==> src/rtl/alu_seq.sv <==
// alu_seq: registered ALU with a valid/ready input handshake, a persistent
// carry flag for multi-word add/subtract chains and a multicycle
// shift-add multiplier (one partial-product step per clock).
//
// Handshake: an operation transfers on a rising edge where
// in_valid && in_ready. in_ready is high only in IDLE. A, B and OP are
// sampled only at transfer. Every completion registers result and flags
// and raises out_valid for exactly the following cycle.
module alu_seq #(
  parameter int WIDTH = 8
) (
  input  logic             clk,
  input  logic             rst_n,
  input  logic             in_valid,
  output logic             in_ready,
  input  logic [WIDTH-1:0] a,
  input  logic [WIDTH-1:0] b,
  input  logic [3:0]       op,
  output logic             out_valid,
  output logic [WIDTH-1:0] result,
  output logic             zero,
  output logic             carry,
  output logic             negative,
  output logic             overflow,
  output logic             flag_c
);

  localparam int CW = $clog2(WIDTH + 1);

  localparam logic [3:0] OP_ADD = 4'd0;
  localparam logic [3:0] OP_SUB = 4'd1;
  localparam logic [3:0] OP_AND = 4'd2;
  localparam logic [3:0] OP_OR  = 4'd3;
  localparam logic [3:0] OP_XOR = 4'd4;
  localparam logic [3:0] OP_NOT = 4'd5;
  localparam logic [3:0] OP_SHL = 4'd6;
  localparam logic [3:0] OP_SHR = 4'd7;
  localparam logic [3:0] OP_ADC = 4'd8;
  localparam logic [3:0] OP_SBC = 4'd9;
  localparam logic [3:0] OP_MUL = 4'd10;

  typedef enum logic {S_IDLE = 1'b0, S_MUL = 1'b1} state_t;

  state_t state, state_next;

  // Multiplier datapath: shifted multiplicand, shrinking multiplier,
  // running accumulator and remaining step count.
  logic [2*WIDTH-1:0] mul_a;
  logic [WIDTH-1:0]   mul_b;
  logic [2*WIDTH-1:0] acc;
  logic [CW-1:0]      count;
  logic [2*WIDTH-1:0] acc_step;
  logic               last_step;

  // Single-cycle ALU outputs
  logic             cin;
  logic [WIDTH:0]   sum_ext;
  logic [WIDTH:0]   diff_ext;
  logic [WIDTH-1:0] alu_res;
  logic             alu_c;
  logic             alu_v;

  // Completion mux shared by the single-cycle path and the multiplier
  logic             done;
  logic [WIDTH-1:0] done_res;
  logic             done_c;
  logic             done_v;

  assign acc_step  = acc + (mul_b[0] ? mul_a : '0);
  assign last_step = (count == CW'(1));

  // State register
  always_ff @(posedge clk or negedge rst_n) begin
    if (!rst_n) state <= S_IDLE;
    else        state <= state_next;
  end

  // Next-state logic
  always_comb begin
    state_next = state;
    case (state)
      S_IDLE:  if (in_valid && op == OP_MUL) state_next = S_MUL;
      S_MUL:   if (last_step) state_next = S_IDLE;
      default: state_next = S_IDLE;
    endcase
  end

  // FSM outputs
  always_comb begin
    in_ready = (state == S_IDLE);
  end

  // Single-cycle ALU, evaluated at WIDTH+1 bits for carry/borrow
  always_comb begin
    cin      = (op == OP_ADC || op == OP_SBC) ? flag_c : 1'b0;
    sum_ext  = {1'b0, a} + {1'b0, b} + {{WIDTH{1'b0}}, cin};
    diff_ext = {1'b0, a} - {1'b0, b} - {{WIDTH{1'b0}}, cin};
    alu_res  = a;
    alu_c    = 1'b0;
    alu_v    = 1'b0;
    case (op)
      OP_ADD, OP_ADC: begin
        alu_res = sum_ext[WIDTH-1:0];
        alu_c   = sum_ext[WIDTH];
        alu_v   = (a[WIDTH-1] == b[WIDTH-1]) && (sum_ext[WIDTH-1] != a[WIDTH-1]);
      end
      OP_SUB, OP_SBC: begin
        alu_res = diff_ext[WIDTH-1:0];
        alu_c   = diff_ext[WIDTH];
        alu_v   = (a[WIDTH-1] != b[WIDTH-1]) && (diff_ext[WIDTH-1] != a[WIDTH-1]);
      end
      OP_AND: alu_res = a & b;
      OP_OR:  alu_res = a | b;
      OP_XOR: alu_res = a ^ b;
      OP_NOT: alu_res = ~a;
      OP_SHL: begin
        alu_res = {a[WIDTH-2:0], 1'b0};
        alu_c   = a[WIDTH-1];
      end
      OP_SHR: begin
        alu_res = {1'b0, a[WIDTH-1:1]};
        alu_c   = a[0];
      end
      default: alu_res = a;
    endcase
  end

  // Select what (if anything) completes on the coming edge
  always_comb begin
    done     = 1'b0;
    done_res = alu_res;
    done_c   = alu_c;
    done_v   = alu_v;
    if (state == S_MUL) begin
      done     = last_step;
      done_res = acc_step[WIDTH-1:0];
      done_c   = |acc_step[2*WIDTH-1:WIDTH];
      done_v   = 1'b0;
    end else if (in_valid && op != OP_MUL) begin
      done = 1'b1;
    end
  end

  // Multiplier operand latch and shift-add steps; reset discards partials
  always_ff @(posedge clk or negedge rst_n) begin
    if (!rst_n) begin
      mul_a <= '0;
      mul_b <= '0;
      acc   <= '0;
      count <= '0;
    end else if (state == S_IDLE) begin
      if (in_valid && op == OP_MUL) begin
        mul_a <= {{WIDTH{1'b0}}, a};
        mul_b <= b;
        acc   <= '0;
        count <= CW'(WIDTH);
      end
    end else begin
      acc   <= acc_step;
      mul_a <= mul_a << 1;
      mul_b <= mul_b >> 1;
      count <= count - CW'(1);
    end
  end

  // Result/flag registers and the one-cycle completion pulse
  always_ff @(posedge clk or negedge rst_n) begin
    if (!rst_n) begin
      result    <= '0;
      zero      <= 1'b0;
      carry     <= 1'b0;
      negative  <= 1'b0;
      overflow  <= 1'b0;
      flag_c    <= 1'b0;
      out_valid <= 1'b0;
    end else begin
      out_valid <= done;
      if (done) begin
        result   <= done_res;
        zero     <= (done_res == '0);
        carry    <= done_c;
        negative <= done_res[WIDTH-1];
        overflow <= done_v;
        flag_c   <= done_c;
      end
    end
  end

endmodule
==> config.mk <==
export PLATFORM = asap7
export DESIGN_NAME = alu_seq
export DESIGN_NICKNAME = d
export VERILOG_FILES = /design/src/rtl/alu_seq.sv
export SDC_FILE = /design/constraint.sdc
export NUM_CORES = 1
export LEC_CHECK = 0
export BUFFER_PORTS_ARGS = -buffer_cell BUFx4_ASAP7_75t_R
export CORE_MARGIN = 1
export CORE_UTILIZATION = 60
export CORNER = WC
export CTS_BUF_LIST = BUFx8_ASAP7_75t_R BUFx16f_ASAP7_75t_R
export DETAILED_ROUTE_END_ITERATION = 7
export PLACE_DENSITY = 0.89
export REMOVE_ABC_BUFFERS = 1
export SETUP_SLACK_MARGIN = 10.0
export SYNTH_ARGS = -nofsm -noshare
export SYNTH_HDL_FRONTEND = slang
export SYNTH_SLANG_ARGS = --single-unit
==> constraint.sdc <==
# times in ps, capacitances in fF
create_clock -name clk -period 910 [get_ports clk]
set_input_delay 136.5 -clock clk [delete_from_list [all_inputs] [get_ports clk]]
set_output_delay 136.5 -clock clk [all_outputs]
set_load 2 [all_outputs]
Yosys cells after proc, flatten, opt, wreduce, memory -nomap -nowiden
Cells that the tools add are included.
{ "word_totals": {"output_inout_bits": 15, "register_bits": 58} }
{ "classes": {"add_sub_neg": 6, "reduce_logical": 11, "muxes": 21, "eq_ne": 16, "n_bitwise": 5} }
{ "op_table": {"columns": ["op", "n"], "rows": [
  ["two-way mux 16 bit", 5],
  ["one-hot mux 8 bit (8 select lines)", 1],
  ["two-way mux 8 bit", 3],
  ["adder 16 bit", 1],
  ["equality test 4 x 3 -> 1 bit (second input constant)", 4],
  ["equality test 4 bit (second input constant)", 3],
  ["adder 8 x 8 -> 9 bit", 1],
  ["adder 9 x 1 -> 9 bit", 1],
  ["subtractor 8 x 8 -> 9 bit", 1],
  ["subtractor 9 x 1 -> 9 bit", 1],
  ["bitwise AND 8 bit", 1],
  ["equality test 4 x 1 -> 1 bit (second input constant)", 2],
  ["equality test 4 x 2 -> 1 bit (second input constant)", 2],
  ["logical NOT 8 bit", 1],
  ["two-way mux 4 bit", 2],
  ["NOT 8 bit", 1],
  ["bitwise OR 8 bit", 1],
  ["OR reduction 8 bit", 1],
  ["bitwise XOR 8 bit", 1],
  ["two-way mux 1 bit", 7],
  ["logical AND 1 bit", 4],
  ["logical NOT 4 bit", 1],
  ["!= test 4 bit (second input constant)", 1],
  ["one-hot mux 1 bit (2 select lines)", 2],
  ["other kinds (8)", 11]
]} }

Depth between registers and ports, before layout
{ "depth": {"word_depth": 8, "ltp_mapped": 16, "ltp_nobuf": 14} }

Worst setup path before layout
Ideal clock, no wire load.
{ "synth_timing": {"path_type": "input to register", "startpoint": "input op[1]", "endpoint": "register zero", "stages": 15, "setup_slack_ps": 91.0, "t_arrival_ps": 785.8, "n_path_buf": 2, "setup_ps": 33.3, "path_cell_list": "BUFx2 > NOR2x1 > AND3x1 > FAx1 > INVx1 > MAJx2 > MAJx2 > FAx1 > FAx1 > AO221x1 > OR5x1 > OAI21x1 > AND4x1 > AO32x1 > BUFx2"} }
{ "synth_via": {"elab_chain_len": 7, "elab_cells_between_ends": 23, "cone_classes": "add/sub: 2; eq/ne: 10; mux: 5; reduce/logical: 6"} }
{ "synth_rtl": {"columns": ["element", "line_no", "rtl"], "rows": [
  ["start, declared", "18", "input logic [3:0] op,"],
  ["equality test 4 bit", "95, 101", null],
  ["logical OR 1 bit", "95", "cin = (op == OP_ADC || op == OP_SBC) ? flag_c : 1'b0;"],
  ["two-way mux 1 bit", "95", null],
  ["subtractor 9 x 1 -> 9 bit or adder 9 x 1 -> 9 bit (tied branches)", "97, 96", null],
  ["one-hot mux 8 bit (8 select lines)", "101", "case (op)"],
  ["two-way mux 8 bit", "134", "if (state == S_MUL) begin"],
  ["logical NOT 8 bit", "180", "zero <= (done_res == '0);"],
  ["end signal, assigned", "180", null],
  ["end, declared", "21", "output logic zero,"]
]} }
Several ways; a longest one is shown, not always the timed one.
A chain may end at the register's enable or synchronous reset.

Worst setup path in the final report
{ "layout_timing": {"startpoint": "register mul_a[0]", "endpoint": "register carry"} }
{ "layout_via": {"elab_chain_len": 4} }
{ "layout_rtl": {"columns": ["element", "line_no", "rtl"], "rows": [
  ["start, declared", "48", "logic [2*WIDTH-1:0] mul_a;"],
  ["start signal, assigned", "153", "mul_a <= {{WIDTH{1'b0}}, a};"],
  ["start signal, assigned", "160", "mul_a <= mul_a << 1;"],
  ["two-way mux 16 bit", "69", "assign acc_step = acc + (mul_b[0] ? mul_a : '0);"],
  ["adder 16 bit", "69", null],
  ["OR reduction 8 bit", "137", "done_c = |acc_step[2*WIDTH-1:WIDTH];"],
  ["two-way mux 1 bit", "134", null],
  ["end signal, assigned", "181", "carry <= done_c;"],
  ["end, declared", "22", "output logic carry,"]
]} }
No other way between the ends.

==> qor.txt <==
Total global routing track utilization = 0.1121
Worst supply voltage drop on vdd = 1.689 mV
Cell types with the highest counts after synthesis = 57 x DFFASRHQNx1_ASAP7_75t_R, 52 x INVx1_ASAP7_75t_R, 48 x AO21x1_ASAP7_75t_R
Share of the synthesized area in the top cell type = 0.2769
Maximum achievable frequency = 1230 MHz
Share of final-layout standard cells stronger than drive strength 1 = 0.3425
Sequential standard cell area = 21.61 um^2
Combined area of all synthesized cells = 78.05 um^2
Post-synthesis area per instance = 0.1314 um^2
Net total in the final layout = 681
CP arrival = 854 ps
Startpoint of the most critical register-to-register path = mul_a[0]
Row Count = 41
Number of buffers inserted by hold repair at cts = 0
Cell count after synthesis = 594
Seq/Total Area, Yosys = 0.2769
Hold crit path type = reg -> reg
RSZ-0062 raised after global routing = no
Critical-path maximum fanout = 5
Top-count cell post-synth = DFFASRHQNx1_ASAP7_75t_R
Routed Wire Length = 1592 um
Xor/xnor share of the synthesized area = 0.08294
Post-layout min period = 813.0 ps
Highest layer used for signal routing = M5
Max-Slew Margin vs Limit = 0.2118
Required time of the worst setup path = 951 ps
Largest net degree at the start of global routing = 58
Area occupied by multi-input gates = 49.56 um^2
Seq cells post-synth = 57
Post-route clock period utilization = 0.8934
TritonCTS clock tree = done
Top Ports = 38
Slew at the pin closest to its max-slew limit = 252.2 ps
Max Cap Violations = 0
Vias in the first global route = 5,357
Setup violations, final = 0
Number of sinks handled by clock tree synthesis = 57
Area growth syn-to-layout = 8.612%
Cell Count, Final, Fillers Out = 736
Routed vias/inst = 7.928
Number of buffers created by CTS = 9
Leakage component of the power = 804.4 nW
Mean routed wirelength per cell = 2.163 um
Placed instance count = 720
Largest cells by area after synthesis = DFFASRHQNx1_ASAP7_75t_R 28%, XNOR2x2_ASAP7_75t_R 6.0%, AO21x1_ASAP7_75t_R 5.4%, OA211x2_ASAP7_75t_R 4.3%, OA21x2_ASAP7_75t_R 3.7%
Run status = finished, final reports clean
Synth unique cells = 43
Sum of routed wire segments on M2 = 492 um
Count of unresolved DRC violations after routing = 0
Remaining global-route overflow = 0
Final GP Congestion = 0.5912
Setup CP Type = reg -> reg
Total die area = 179.7 um^2
Cell type with the highest aggregate area in the netlist = DFFASRHQNx1_ASAP7_75t_R
Clock Tree Root = BUFx8_ASAP7_75t_R
Proportion of register bits with asynchronous set or reset after synthesis = 1.000
Cells resized by post-CTS repair = 0
Final hold slack = 83.00 ps
Clk Latency, worst-skew pair = 75 ps
M3 WL post-DR = 878 um
Number of vias after detailed routing = 5,835
Adder and majority gate portion of the synthesized area = 0.04708
Number of buffers added for setup after CTS = 0
Final Hold Viols = 0
Worst Hold Launch = mul_b[3]
Flip-flop cell with the highest count after synthesis = DFFASRHQNx1_ASAP7_75t_R
Number of H-tree levels = 3
Number of DRC violations after detailed-routing iteration 0 = 232
Buffers added on ports = 37
Count of filler cells inserted in the layout = 621
Antenna-violating nets left = 0
Kind of launch point of the worst setup path = flop
Buffers from clock root to sink, at most = 2
Initial cell density of the core = 0.6217
Pwr Density = 6212 nW/um^2
Worst Clk Skew = 4.326 ps
Combinational family with the most area after synthesis = compound AO/OA/AOI/OAI gates
Inserted Diodes = 0
Clock-pin slew of the registers on the worst-case setup and hold paths = 20 ps
Chip height = 13.41 um
Source of the critical timing path = mul_a[0]
HPWL reported at the end of detailed placement = 1205 um
Global-route wire length before repair = 2618 um
Number of iterations in the first detailed-routing pass = 4
Syn. warnings = 1
Post-synthesis share of cell area spent on and, or, nand and nor gates = 0.1877
M4 Routed Length = 189 um
Placeable core region = 125.5 um^2
Number of slew-limit violations in the final report = 0
Endpoint kind of the worst setup timing path = flop
Post-synthesis compound-gate area fraction = 0.3170
Die outline width = 13.41 um
## layout make-up
cell class / count / area share
Sequential cell: 57 / 0.2549
Inverter: 56 / 0.02976
Tap cell: 82 / 0.02821
Clock inverter: 7 / 0.005504
Clock buffer: 9 / 0.01858
Tie cell: 57 / 0.02941
Timing Repair Buffer: 41 / 0.04902
Multi-Input combinational cell: 427 / 0.5846
## through the flow
step | util | total power [mW] | instance area, um^2 | setup slack [ps] | TNS, ps
5_1_grt | 0.6753 | 0.5471 | 84.77 | 74.82 | 0
2_1_floorplan | - | 0.4224 | 76.15 | -91.56 | -395.7
3_5_place_dp | 0.6590 | 0.4731 | 82.73 | 78.90 | 0
4_1_cts | 0.6753 | 0.5259 | 84.77 | 97.07 | 0
3_3_place_gp | 0.6590 | 0.4662 | 82.73 | 89.09 | 0
6_report | 0.6753 | 0.5266 | 84.77 | 97.05 | 0
## report_power, final
part	total (mW)	switching (mW)	internal (mW)
Clock	0.0516	0.0233	0.0282
Sequential	0.135	0.0367	0.0976
Combinational	0.340	0.168	0.172
## metal layers
metal,global-route usage,vias to the layer above
M7,0,-
M6,0,0
M5,0.02701,0
M4,0.02229,40
M3,0.2495,461
M2,0.2437,3197
M1,-,2137
## cell usage in the layout, fill, tap and decap left out, types with 2 or more instances in the layout
cell type,instances
OA31x2_ASAP7_75t_R,3
NOR3x1_ASAP7_75t_R,5
OA211x2_ASAP7_75t_R,29
AND4x1_ASAP7_75t_R,10
BUFx4_ASAP7_75t_R,37
AOI22x1_ASAP7_75t_R,4
AO31x2_ASAP7_75t_R,3
OA22x2_ASAP7_75t_R,3
OR4x1_ASAP7_75t_R,8
OAI22x1_ASAP7_75t_R,18
BUFx8_ASAP7_75t_R,9
MAJx2_ASAP7_75t_R,14
NOR2x1_ASAP7_75t_R,27
OA21x2_ASAP7_75t_R,28
AO222x2_ASAP7_75t_R,2
AOI221x1_ASAP7_75t_R,3
NAND2x1_ASAP7_75t_R,26
NAND3x1_ASAP7_75t_R,2
XNOR2x2_ASAP7_75t_R,29
AO32x1_ASAP7_75t_R,10
INVx1_ASAP7_75t_R,53
XNOR2x1_ASAP7_75t_R,4
AND2x2_ASAP7_75t_R,21
BUFx2_ASAP7_75t_R,2
TIEHIx1_ASAP7_75t_R,57
OR2x2_ASAP7_75t_R,21
AND3x1_ASAP7_75t_R,15
OR3x1_ASAP7_75t_R,21
OAI21x1_ASAP7_75t_R,14
AOI21x1_ASAP7_75t_R,20
DFFASRHQNx1_ASAP7_75t_R,57
INVx2_ASAP7_75t_R,7
FAx1_ASAP7_75t_R,9
AO21x1_ASAP7_75t_R,47
XOR2x2_ASAP7_75t_R,7
AOI211x1_ASAP7_75t_R,5
AO221x1_ASAP7_75t_R,13
## worst paths after layout
| kind | endpoint | slack [ps] | depth (start not counted) |
|---|---|---|---|
| max in group asynchronous | mul_b[3] | 751 | 1 |
| min | mul_b[2] | 83 | 1 |
| min reg2reg | mul_b[2] | 83 | 1 |
| max | carry | 97 | 14 |
| min in group asynchronous | mul_a[14] | 100 | 1 |
| max reg2reg | carry | 97 | 14 |
## registers in the layout, indices dropped and copies added (netlist names)
| name | flops |
|---|---|
| overflow | 1 |
| zero | 1 |
| out_valid | 1 |
| state | 1 |
| acc | 16 |
| mul_b | 8 |
| count | 4 |
| carry | 1 |
| mul_a | 16 |
| result | 8 |
## kinds of logic after synthesis
family,count (synthesis)
buf+inv,109
simple gates,158
compound gates,206
other cells,1
xor+xnor,40
fa+ha+maj,23
flops,57
## critical path: stages, from the launching register on
cell and delay, ps:
DFFASRHQNx1_ASAP7_75t_R 118, OR3x1_ASAP7_75t_R 75, OA21x2_ASAP7_75t_R 48, OAI22x1_ASAP7_75t_R 32, INVx1_ASAP7_75t_R 29, FAx1_ASAP7_75t_R 46, INVx1_ASAP7_75t_R 53, AO221x1_ASAP7_75t_R 76
AO31x2_ASAP7_75t_R 34, OA211x2_ASAP7_75t_R 60, OA211x2_ASAP7_75t_R 58, NAND2x1_ASAP7_75t_R 22, XNOR2x2_ASAP7_75t_R 58, AO32x1_ASAP7_75t_R 48, AOI22x1_ASAP7_75t_R 22
Note: power is estimated with default switching activity, not from simulation.
